==> src/rtl/crc_stream_engine.sv <==
// Streaming CRC engine: DATA_W-bit words in, BPC bits folded per clock,
// finalised CRC presented on a held result handshake.
module crc_stream_engine #(
  parameter int               CRC_W  = 16,
  parameter logic [CRC_W-1:0] POLY   = 16'h1021,
  parameter logic [CRC_W-1:0] INIT   = 16'hFFFF,
  parameter logic [CRC_W-1:0] XOROUT = 16'h0000,
  parameter int               DATA_W = 8,
  parameter int               BPC    = 1,
  parameter bit               REFIN  = 1'b0,
  parameter bit               REFOUT = 1'b0
) (
  input  logic              clk,
  input  logic              reset,
  input  logic              init,
  input  logic              in_valid,
  output logic              in_ready,
  input  logic [DATA_W-1:0] in_data,
  input  logic              in_last,
  output logic [CRC_W-1:0]  crc_out,
  output logic              res_valid,
  input  logic              res_ready,
  output logic [CRC_W-1:0]  res_crc
);

  localparam int N     = DATA_W / BPC;
  localparam int CNT_W = (N > 1) ? $clog2(N) : 1;

  typedef enum logic [1:0] {
    IDLE,
    SHIFT,
    DONE
  } state_t;

  state_t            state;
  state_t            state_nxt;
  logic [CRC_W-1:0]  crc_q;
  logic [CRC_W-1:0]  crc_step;
  logic [DATA_W-1:0] word_q;
  logic [DATA_W-1:0] word_w;
  logic              last_q;
  logic [CNT_W-1:0]  cnt_q;
  logic              cnt_end;
  logic              fb;

  function automatic logic [DATA_W-1:0] rev_word(
    input logic [DATA_W-1:0] x
  );
    logic [DATA_W-1:0] o;
    for (int i = 0; i < DATA_W; i++) o[i] = x[DATA_W-1-i];
    return o;
  endfunction

  function automatic logic [CRC_W-1:0] rev_crc(
    input logic [CRC_W-1:0] x
  );
    logic [CRC_W-1:0] o;
    for (int i = 0; i < CRC_W; i++) o[i] = x[CRC_W-1-i];
    return o;
  endfunction

  assign cnt_end = (cnt_q == CNT_W'(N - 1));
  assign crc_out = crc_q;
  assign res_crc = (REFOUT ? rev_crc(crc_q) : crc_q) ^ XOROUT;

  // BPC single-bit steps chained within one cycle, word MSB first
  always_comb begin
    crc_step = crc_q;
    word_w   = word_q;
    fb       = 1'b0;
    for (int i = 0; i < BPC; i++) begin
      fb       = crc_step[CRC_W-1] ^ word_w[DATA_W-1];
      crc_step = {crc_step[CRC_W-2:0], 1'b0} ^ (fb ? POLY : '0);
      word_w   = word_w << 1;
    end
  end

  // State register
  always_ff @(posedge clk or posedge reset) begin
    if (reset) state <= IDLE;
    else       state <= state_nxt;
  end

  // Next state and handshake outputs; init aborts everything
  always_comb begin
    state_nxt = state;
    in_ready  = 1'b0;
    res_valid = 1'b0;
    unique case (state)
      IDLE: begin
        in_ready = 1'b1;
        if (in_valid) state_nxt = SHIFT;
      end
      SHIFT: begin
        if (cnt_end) state_nxt = last_q ? DONE : IDLE;
      end
      DONE: begin
        res_valid = 1'b1;
        if (res_ready) state_nxt = IDLE;
      end
      default: state_nxt = IDLE;
    endcase
    if (init) state_nxt = IDLE;
  end

  // Datapath: word capture, CRC folding, counter, return to INIT
  always_ff @(posedge clk or posedge reset) begin
    if (reset) begin
      crc_q  <= INIT;
      word_q <= '0;
      last_q <= 1'b0;
      cnt_q  <= '0;
    end else if (init) begin
      crc_q  <= INIT;
      last_q <= 1'b0;
      cnt_q  <= '0;
    end else begin
      unique case (state)
        IDLE: begin
          if (in_valid) begin
            word_q <= REFIN ? rev_word(in_data) : in_data;
            last_q <= in_last;
            cnt_q  <= '0;
          end
        end
        SHIFT: begin
          crc_q  <= crc_step;
          word_q <= word_w;
          cnt_q  <= cnt_q + 1'b1;
        end
        DONE: begin
          if (res_ready) crc_q <= INIT;
        end
        default: ;
      endcase
    end
  end

endmodule
==> config.mk <==
export PLATFORM = ihp-sg13g2
export DESIGN_NAME = crc_stream_engine
export DESIGN_NICKNAME = d
export VERILOG_FILES = /design/src/rtl/crc_stream_engine.sv
export SDC_FILE = /design/constraint.sdc
export NUM_CORES = 1
export LEC_CHECK = 0
export ABC_AREA = 1
export ABC_CLOCK_PERIOD_IN_PS = 1200
export BUFFER_PORTS_ARGS = -buffer_cell sg13g2_buf_2
export CAP_MARGIN = 10
export CORE_MARGIN = 30
export CORE_UTILIZATION = 53
export CTS_BUF_LIST = sg13g2_buf_4
export DETAILED_ROUTE_END_ITERATION = 10
export GPL_ROUTABILITY_DRIVEN = 0
export GPL_TIMING_DRIVEN = 0
export PLACE_DENSITY_LB_ADDON = 0.08
export SLEW_MARGIN = 15
export SYNTH_ARGS = -nofsm -noshare
export SYNTH_HDL_FRONTEND = slang
export SYNTH_SLANG_ARGS = --single-unit
export TNS_END_PERCENT = 5
==> constraint.sdc <==
create_clock -name clk -period 1.2 [get_ports clk]
set_clock_uncertainty 0.15 [all_clocks]
set_input_delay 0.12 -clock clk [delete_from_list [all_inputs] [get_ports clk]]
set_output_delay 0.12 -clock clk [all_outputs]
set_load 0.02 [all_outputs]
After elaboration in Yosys (flattened, before gate mapping)
Index checks and enable logic that the tools add are counted.
{ "totals": {"regBits": 30, "inputBits": 14, "out_inout_bits": 34, "word_cells": 47} }
{ "op_classes": {"addsub": 1, "eq_ne": 7, "mux": 20, "bitwise_logic": 3, "reduce_logical": 11} }
{ "ops": {"columns": ["cell", "n"], "rows": [
  ["2-to-1 mux 16 bit", 2],
  ["one-hot mux 16 bit (2 select lines)", 1],
  ["one-hot mux 8 bit (2 select lines)", 1],
  ["XOR 16 x 13 -> 16 bit", 1],
  ["2-to-1 mux 13 bit", 1],
  ["2-to-1 mux 2 bit", 5],
  ["inequality test 3 bit, second input constant", 3],
  ["2-to-1 mux 8 bit", 1],
  ["2-to-1 mux 3 bit", 2],
  ["one-hot mux 2 bit (3 select lines)", 1],
  ["one-hot mux 3 bit (2 select lines)", 1],
  ["AND reduction 2 bit", 3],
  ["AND reduction 3 bit", 2],
  ["nonzero test 2 bit", 3],
  ["nonzero test 3 bit", 2],
  ["2-to-1 mux 1 bit", 5],
  ["adder 3 x 1 -> 3 bit, second input constant", 1],
  ["== test 3 bit, second input constant", 1],
  ["== test 2 x 1 -> 1 bit, second input constant", 1],
  ["== test 2 bit, second input constant", 1],
  ["zero test 2 bit", 1],
  ["inequality test 2 bit, second input constant", 1],
  ["NOT 1 bit", 1],
  ["XOR 1 bit", 1]
]} }

Logic depth before layout (Yosys ltp)
Gate-level depths: netlist of run 1.
{ "depth": {"depth_word": 5, "depth_mapped": 7, "ltp_nobuf": 7} }

Worst setup path before layout of run 1
No wires, ideal clock.
{ "synth_path": {"path_type": "reg2reg", "startpoint": "reg state[1]", "endpoint": "reg crc_q[6] (netlist: crc_out[6])", "setup_time_ns": 0.128, "arrival_time_ns": 0.766, "t_required_ns": 0.922, "setup_slack_ns": 0.157, "path_stages_with_launch": 8, "path_buffers": 1, "period_less_slack_ns": 1.043, "path_cell_list": "dfrbpq_1 > inv_4 > nor2_2 > nand2_2 > nand2_2 > buf_8 > nand3_1 > o21ai_1"} }
{ "synth_via": {"elab_chain_len": 3, "word_cells_on_any_way": 7, "classes_between": "eq/ne: 3; mux: 2; reduce/logical: 2"} }
{ "synth_lines": {"columns": ["item", "line", "source"], "rows": [
  ["start: declaration", "35", "state_t state;"],
  ["start signal: assignment", "81", "else state <= state_nxt;"],
  ["== test 2 bit / == test 2 x 1 -> 1 bit (equally long branches)", "118", "unique case (state)"],
  ["one-hot mux 16 bit (2 select lines) (tied with other cells)", "118", null],
  ["2-to-1 mux 16 bit / AND reduction 2 bit (equally long branches)", null, null],
  ["end signal: assignment", "127", "crc_q <= crc_step;"],
  ["end: declaration", "37", "logic [CRC_W-1:0] crc_q;"]
]} }
Parallel ways exist; a longest one is shown, timed or not.
A chain may end at the register's enable or synchronous reset.

Final worst setup path of run 1
{ "layout_path": {"startpoint": "reg state[0]", "endpoint": "reg word_q[1]"} }
{ "layout_via": {"elab_chain_len": 3, "word_cells_on_any_way": 6, "classes_between": "eq/ne: 2; mux: 1; reduce/logical: 3"} }
{ "layout_lines": {"columns": ["item", "line", "source"], "rows": [
  ["== test 2 x 1 -> 1 bit / zero test 2 bit (equally long branches)", "118", null],
  ["nonzero test 2 bit (no line) / inequality test 2 bit (equally long branches)", null, null],
  ["AND reduction 3 bit (no line)", null, null],
  ["end signal: assignment", "121", "word_q <= REFIN ? rev_word(in_data) : in_data;"],
  ["end signal: assignment", "128", "word_q <= word_w;"],
  ["end: declaration", "39", "logic [DATA_W-1:0] word_q;"]
]} }
Parallel ways exist; a longest one is shown, timed or not.

==> results of run 1 <==
state kept, by name (all words and copies together) (netlist names):
name and cells:
crc_out 16, word_q 8, cnt_q 3, state 2, last_q 1
cell families (layout without fill, tap and decap cells):
| family | count (synthesis) | after routing | share of synthesized area [%] |
|---|---|---|---|
| compound gates | 41 | 41 | 13.8 |
| xor+xnor | 3 | 3 | 1.60 |
| buf+inv | 46 | 125 | 12.8 |
| flops | 30 | 30 | 53.9 |
| simple gates | 58 | 58 | 18.0 |
worst reg2reg max path: cells and delay by family (launching register included):
family / cells / stage delay [ns]
buf+inv: 2 / 0.24
flops: 1 / 0.24
compound gates: 2 / 0.17
simple gates: 2 / 0.23
cells in the final DEF (no fill, tap or decap), drive strengths merged:
| master | count |
|---|---|
| a21o | 1 |
| a21oi | 12 |
| buf | 94 |
| dfrbpq | 30 |
| dlygate4sd3 | 4 |
| inv | 27 |
| nand2 | 21 |
| nand2b | 7 |
| nand3 | 11 |
| nor2 | 15 |
| nor2b | 1 |
| nor3 | 2 |
| nor4 | 1 |
| o21ai | 28 |
| xnor2 | 3 |
cells in the mapped netlist (all sizes together):
cell type / instances / area, sq um
xnor2: 3 / 43.5
nand2: 21 / 163
a21o: 1 / 12.7
nor4: 1 / 10.9
dfrbpq: 30 / 1470
buf: 21 / 205
nor3: 2 / 18.1
a21oi: 12 / 109
o21ai: 28 / 254
nand2b: 7 / 63.5
inv: 25 / 143
nand3: 11 / 99.8
nor2: 15 / 127
nor2b: 1 / 9.07
metal layers:
| metal | up-vias | wire, um |
|---|---|---|
| Metal5 | - | 0 |
| Metal1 | 738 | - |
| Metal4 | 0 | 123 |
| Metal3 | 26 | 2430 |
| Metal2 | 604 | 3690 |
power by group through the flow:
| stage | clock [W] | sequential, W | combinational [W] |
|---|---|---|---|
| 3_5_place_dp | 0 | 0.00172 | 0.000642 |
| 4_1_cts | 0.000524 | 0.00170 | 0.000661 |
| 3_3_place_gp | 0 | 0.00171 | 0.000599 |
| 6_report | 0.000517 | 0.00170 | 0.000685 |
| 5_1_grt | 0.000565 | 0.00171 | 0.000752 |
| 2_1_floorplan | 0 | 0.00169 | 0.000433 |
stage by stage:
step | total power (W) | setup WS [ns] | hold slack [ns] | TNS, ns
floorplan | 0.00213 | 0.157 | 0.0287 | 0
global placement | 0.00231 | -0.0266 | 0.121 | -0.674
detailed placement | 0.00236 | -0.0778 | 0.136 | -0.689
CTS | 0.00289 | 0.0110 | 0.0138 | 0
global route | 0.00303 | -0.00700 | 0.0223 | -0.0100
finish | 0.00290 | 0.0462 | 0.0175 | 0
area by class of cell:
cell class	count	area [sq um]	share of cell area [%]
buffer	21	205	5.85
multi-input combinational	102	914	26.1
clock inverter	2	10.9	0.311
sequential	30	1470	42.0
inverter	25	143	4.09
timing repair buffer	68	628	17.9
clock buffer	9	131	3.73
repair_timing:
| item | in CTS | in global routing |
|---|---|---|
| resized for setup | 5 | 3 |
| setup endpoints to repair | 22 | 18 |
| endpoints found under the hold margin | 3 | 0 |
| pin swaps | 0 | 1 |
| hold buffers | 4 | 0 |
| setup buffers | 0 | 7 |
worst min path at each step:
stage,from,endpoint,cells past startpoint
floorplan,init,last_q,1
global placement,cnt_q[1],cnt_q[1],2
detailed placement,crc_out[7],crc_out[8],2
CTS,in_data[2],word_q[2],4
global route,in_last,last_q,3
finish,in_last,last_q,3
==> out/qor.yml, run 1 <==
outcome: "finished, final reports clean"
grt_max_degree: 9
ys_types: 20
reg2reg_to: "word_q[1]"
startpoint: "state[0]"
endpoint: "word_q[1]"
grt_pass1_vias: 1441
grtUsagemetal3_pct: 7.02
slowest_delay_ns: 0.24
p_clk_share_pct: 17.8
syn_avg_cell_area_sq_um: 15.3
combPwrFrac_pct: 23.6
metal2_usage_pct: 13.3
critPathCaptureType: "register"
fmax_mhz: 867
min_path_type: "in2reg"
final_cells: 257
clock_path_buffers: 2
clkSinkCount: 30
yosysSeqAreaShare_pct: 53.9
cp_slowest_cell: "dfrbpq_2"
antenna_found_initial: 0
ios: 48
grt_pass1_wl_mm: 9.34
tapCellCount: 0
place.detailed.hpwl_mm: 4.83
switching_share_pct: 24.7
crit_cells: 6
postRouteWirelength_mm: 6.24
cts_tree: "built"
grt_overflow: 0
p_seq_share_pct: 58.6
internal_power_w: 0.00219
r2r_setup_slack_ns: 0.05
wl_per_cell_um: 24.3
core_area_sq_um: 4830
synth_area_sq_um: 2730
layout_min_cycle_time_ns: 1.15
rows: 18
hold_violations: 0
drtIter0Drc: 102
nets: 271
viasPerCell: 5.32
r2r_cells: 6
cts_made_buffers: 9
grtUsageTotal_pct: 4.89
antenna_cells: 0
worstPathMaxFanout: 8
setup_viol: 0
dieHeight_um: 132
grt-busiest-layer: "Metal2"
path_buf_inv: 2
cts_root_buf: "buf_4"
power_leakage_nw: 102
use_metal4_pct: 0
drtAntennaViolNets: 0
path_clk_slew_ns: 0.04
switchingPower_w: 0.000718
drive_gt1_share_pct: 30.4
p_per_area_nw_per_um2: 828
die-area_sq_um: 17400
period_share_pct: 96.1
arrival_ns: 1.09
drc: 0
stdcell_area_sq_um: 3510
crit_type: "reg2reg"
startpoint_type: "register"
synthCells: 178
htreeDepth: 3
ir_drop_mv: 6.80
start_util_pct: 56.5
rsz0062_at_grt: "yes"
portBuffers: 47
tightest_slew_ns: 0.238
dpl.cell_count: 235
slew_headroom_pct: 90.5
utilization_pct: 72.5
ys_warn_count: 1
fill_cells: 250
synth_seq_cells: 30
first_pass_iters: 4
r2r-start: "state[0]"
die_width_um: 132
crit_family: "flip-flops"
vias: 1368
syn_nets: 192
drv_cap: 0
drv_fanout: 0
syn2layout_area_growth_pct: 28.5
clk_latency_ns: 0.21
required_ns: 1.14
slew_violations: 0
path_cells: "o21ai_1 > nor2_2 > buf_8 > buf_2 > nor2_1 > a21oi_1"
placed_area_sq_um: 3230
(Power assumes the default switching activity.)
==> inputs of run 2 (changes only) <==
- RECOVER_POWER: default -> 50
==> run 2 against run 1 <==
  * Non-clock buffer count stayed put
  * Sequential power hardly changed
  * Die area stayed put
  * Critical path depth stayed put
  * Core utilization is 0.53 points lower
  * Largest power group unchanged
==> out/qor.yml, run 2 (same netlist as run 1, synthesis figures left out) <==
outcome: "finished, final reports clean"
drv_cap: 0  # unchanged
startpoint_type: "register"
r2r-start: "state[0]"
arrival_ns: 1.10  # about the same
required_ns: 1.14  # about the same
drv_fanout: 0  # unchanged
syn2layout_area_growth_pct: 27.5
die_width_um: 132  # unchanged
rsz0062_at_grt: "yes"
drive_gt1_share_pct: 24.9  # -5.4 points
cts_root_buf: "buf_4"
antenna_cells: 0  # unchanged
final_common_cell: "buf_1"
crit_type: "reg2reg"
dieHeight_um: 132  # unchanged
cts_made_buffers: 9  # unchanged
start_util_pct: 56.5  # unchanged
fill_cells: 261  # +4.4%
cts_tree: "built"
reg2reg_to: "word_q[1]"
holdPathEnd: "last_q"
fmax_mhz: 865  # -0.16%
htreeDepth: 3  # unchanged
vias: 1402  # +2.5%
postRouteWirelength_mm: 6.23  # -0.27%
antenna_found_initial: 0  # unchanged
critPathCaptureType: "register"
grtUsageTotal_pct: 4.89  # unchanged
min_path_type: "in2reg"
grt_overflow: 0  # unchanged
power_leakage_nw: 101  # -0.76%
dpl.cell_count: 235  # unchanged
hold_violations: 0  # unchanged
first_pass_iters: 4  # unchanged
slew_violations: 0  # unchanged
die-area_sq_um: 17400  # unchanged
utilization_pct: 72.0  # -0.53 points
final_cells: 257  # unchanged
nets: 271  # unchanged
core_area_sq_um: 4830  # unchanged
place.detailed.hpwl_mm: 4.83  # unchanged
clock_path_buffers: 2  # unchanged
grt_max_degree: 9  # unchanged
wl_per_cell_um: 24.2  # -0.27%
setup_viol: 0  # unchanged
grt_pass1_vias: 1441  # unchanged
ios: 48  # unchanged
portBuffers: 47  # unchanged
layout_min_cycle_time_ns: 1.16  # +0.00186 ns
r2r_cells: 6  # unchanged
whs_path_depth: 3  # unchanged
tapCellCount: 0  # unchanged
rows: 18  # unchanged
p_per_area_nw_per_um2: 831  # +0.37%
path_clk_slew_ns: 0.04  # about the same
worstPathMaxFanout: 8  # unchanged
tightest_slew_ns: 0.232  # -0.00573 ns
slew_headroom_pct: 90.7  # +0.23 points
viasPerCell: 5.46  # +2.5%
largest_register_ffs: 16  # unchanged
clkSinkCount: 30  # unchanged
final_cell_mix: "43 x buf_1, 38 x buf_2, 28 x o21ai_1, 28 x dfrbpq_1, 25 x inv_1"
drtAntennaViolNets: 0  # unchanged
ir_drop_mv: 6.81  # +0.21%
grt_pass1_wl_mm: 9.34  # unchanged
clk_latency_ns: 0.21  # about the same
drc: 0  # unchanged
period_share_pct: 96.3  # +0.16 points
min_from: "in_last"
r2r_setup_slack_ns: 0.04  # about the same
drtIter0Drc: 95  # -6.9%
## run 2: critical path, stage by stage (launching register included)
cell and delay (ns):
dfrbpq_2 0.24, o21ai_1 0.11, nor2_2 0.17, buf_8 0.12, buf_2 0.12, nor2_1 0.06
a21oi_1 0.06
## run 2: timing repair
item,4_1_cts,5_1_grt
hold buffers,4,0
setup buffers,0,7
resized for setup,5,3
pin swaps,0,1
hold endpoints to repair,3,0
setup endpoints to repair,22,18
## run 2: worst max path at each step
stage,to,startpoint
floorplan,crc_out[6],state[1]
detailed placement,crc_out[6],state[1]
finish,word_q[1],state[0]
global route,word_q[7],state[1]
global placement,word_q[3],reset
CTS,cnt_q[1],state[1]
## run 2: layer usage
layer / GRT usage [%] / routed length (um) / share of wire [%] / vias up
Metal1: - / - / - / 735
Metal2: 13.3 / 3600 / 58 / 634
Metal3: 7.02 / 2440 / 39 / 33
Metal4: 0 / 182 / 2.9 / 0
Metal5: 0 / 0 / 0 / -
## run 2: layout make-up
type | count | area, sq um | area share [%]
flip-flops and latches | 30 | 1470 | 42.3
clock buffers | 9 | 131 | 3.75
multi-input cells | 102 | 914 | 26.3
plain buffers | 21 | 205 | 5.89
inverters | 25 | 143 | 4.12
clock inverters | 2 | 10.9 | 0.313
repair buffers | 68 | 602 | 17.3
## run 2: stage by stage
stage               power [W]  cell area [sq um]  TNS (ns)  hold WS [ns]  setup slack [ns]
CTS                   0.00289               3440         0        0.0138            0.0110
global route          0.00302               3480   -0.0100        0.0223          -0.00700
finish                0.00289               3480         0        0.0182            0.0444
detailed placement    0.00236               3230    -0.689         0.136           -0.0778
global placement      0.00231               3160    -0.674         0.121           -0.0266
floorplan             0.00213               2730         0        0.0287             0.157
## run 2: report_power, final
| part | switching, W | internal (W) | total [W] |
|---|---|---|---|
| Sequential | 0.0000819 | 0.00162 | 0.00170 |
| Clock | 0.000239 | 0.000279 | 0.000517 |
| Combinational | 0.000396 | 0.000278 | 0.000674 |
==> inputs of run 3 (changes only) <==
- CELL_PAD_IN_SITES_DETAIL_PLACEMENT: default -> 1
- CELL_PAD_IN_SITES_GLOBAL_PLACEMENT: default -> 1
- CORE_UTILIZATION: 53 -> 41
==> run 3 against run 2 <==
  * Sequential share of layout area grew 0.27 points
  * Sequential cell count is the same
  * Highest routed layer unchanged
  * Non-clock buffer count shrank 4
  * Largest power group unchanged
  * Critical path type unchanged
  * Count of clock-buffer cells in the layout is the same
==> out/qor.yml, run 3 (same netlist as run 1, synthesis figures left out) <==
pre_cts_ws_ns: -0.114  # -0.0358 ns
grt_overflow: 0  # unchanged
arrival_ns: 1.07  # -0.03 ns
setup_viol: 0  # unchanged
viasPerCell: 5.23  # -4.1%
path_clk_slew_ns: 0.04  # about the same
fmax_mhz: 886  # +2.4%
final_cell_mix: "38 x buf_2, 38 x buf_1, 28 x o21ai_1, 28 x dfrbpq_1, 25 x inv_1"
first_pass_iters: 3  # -1
core_area_sq_um: 6440  # +33%
hold_violations: 0  # unchanged
drtIter0Drc: 73  # -23%
fill_cells: 485  # +86%
drv_fanout: 0  # unchanged
layout_min_cycle_time_ns: 1.13  # -0.0270 ns
power.total_w: 0.00290  # +0.12%
stdcell_area_sq_um: 3460  # -0.63%
clock_path_buffers: 2  # unchanged
tapCellCount: 0  # unchanged
grtUsageTotal_pct: 4.48  # -0.41 points
period_share_pct: 94.1  # -2.2 points
clkSinkCount: 30  # unchanged
holdPathEnd: "last_q"
final-seq-area_sq_um: 1470  # unchanged
die-area_sq_um: 20000  # +15%
grt_pass1_vias: 1440  # -0.069%
setup_slack_ns: 0.0713  # +0.0270 ns
place.detailed.hpwl_mm: 5.14  # +6.6%
slew_violations: 0  # unchanged
antenna_found_initial: 0  # unchanged
ios: 48  # unchanged
min_from: "in_last"
largest_register_ffs: 16  # unchanged
drive_gt1_share_pct: 25.7  # +0.79 points
grt_max_degree: 9  # unchanged
startpoint_type: "register"
start_util_pct: 42.4  # -14 points
power_leakage_nw: 174  # +72%
r2r_cells: 8  # +2
wl_per_cell_um: 25.4  # +5.0%
r2r_setup_slack_ns: 0.07  # +0.03 ns
ir_drop_mv: 8.09  # +19%
dieHeight_um: 142  # +7.5%
crit_type: "reg2reg"
postRouteWirelength_mm: 6.43  # +3.4%
required_ns: 1.14  # about the same
drv_cap: 0  # unchanged
placed_area_sq_um: 3230  # unchanged
cts_tree: "built"
antenna_cells: 0  # unchanged
portBuffers: 47  # unchanged
outcome: "finished, final reports clean"
clk_latency_ns: 0.22  # about the same
htreeDepth: 3  # unchanged
whs_path_depth: 3  # unchanged
vias: 1324  # -5.6%
critPathCaptureType: "register"
multi_input_area_sq_um: 914  # unchanged
slew_headroom_pct: 91.1  # +0.34 points
reg2reg_to: "crc_out[7]"
cts_made_buffers: 9  # unchanged
die_width_um: 142  # +7.5%
min_path_type: "in2reg"
grt_pass1_wl_mm: 9.69  # +3.8%
rsz0062_at_grt: "yes"
nets: 267  # -1.5%
tightest_slew_ns: 0.224  # -0.00855 ns
cts_root_buf: "buf_4"
drc: 0  # unchanged
r2r-start: "state[1]"
drtAntennaViolNets: 0  # unchanged
p_per_area_nw_per_um2: 838  # +0.75%
worstPathMaxFanout: 8  # unchanged
rows: 21  # +3
syn2layout_area_growth_pct: 26.7
==> run 3: cell types whose count changed in the layout (fill, tap and decap cells not counted), sizes merged <==
cell / before / now
buf: 94 / 90
==> run 3: layout make-up <==
type,count,share of cell area (%)
Buffer,21,5.93
Timing Repair Buffer,64,16.8
Multi-Input combinational cell,102,26.4
Sequential cell,30,42.6
Clock buffer,9,3.78
Clock inverter,2,0.315
Inverter,25,4.14
==> run 3: worst max-delay path, cell delays in order, from the launching register on <==
cell      delay (ns)
dfrbpq_2        0.24
inv_4           0.05
nor2_2          0.09
nand2_2         0.06
nand2_2         0.08
buf_8           0.09
buf_4           0.10
nand3_1         0.07
o21ai_1         0.05
==> run 3: layer usage <==
layer | vias to the layer above | routed length [um] | global-route usage (%)
Metal1 | 727 | - | -
Metal2 | 591 | 3790 | 11.8
Metal3 | 6 | 2560 | 6.60
Metal4 | 0 | 81 | 0.183
Metal5 | - | 0 | 0
==> run 3: what timing repair did <==
action,CTS,global route
setup buffers,3,0
endpoints found under the hold margin,3,0
setup endpoints to repair,22,18
gates resized for setup,4,6
hold buffers,4,0
pin swaps,2,1
==> run 3: metrics by stage <==
stage | cells | hold WS, ns | TNS (ns) | utilization [%]
floorplan | 178 | 0.0287 | 0 | -
global placement | 225 | 0.121 | -1.42 | 49.0
detailed placement | 235 | 0.135 | -1.36 | 50.1
CTS | 253 | 0.00497 | 0 | 53.8
global route | 253 | 0.0134 | -0.00596 | 53.7
finish | 253 | 0.00391 | 0 | 53.7
==> run 3: worst max-delay path by stage <==
stage	start	end	slack (ns)	depth (start not counted)
finish	state[1]	crc_out[7]	0.07	8
global route	state[1]	crc_out[5]	-0.004	6
floorplan	state[1]	crc_out[6]	0.16	7
CTS	state[1]	crc_out[5]	0.007	6
global placement	reset	word_q[3]	-0.05	2
detailed placement	state[1]	crc_out[7]	-0.11	8
==> run 3: where the power goes <==
group | internal [W] | total (W) | switching, W
Combinational | 0.000278 | 0.000672 | 0.000394
Clock | 0.000279 | 0.000520 | 0.000242
Sequential | 0.00162 | 0.00171 | 0.0000854
Total | 0.00218 | 0.00290 | 0.000721
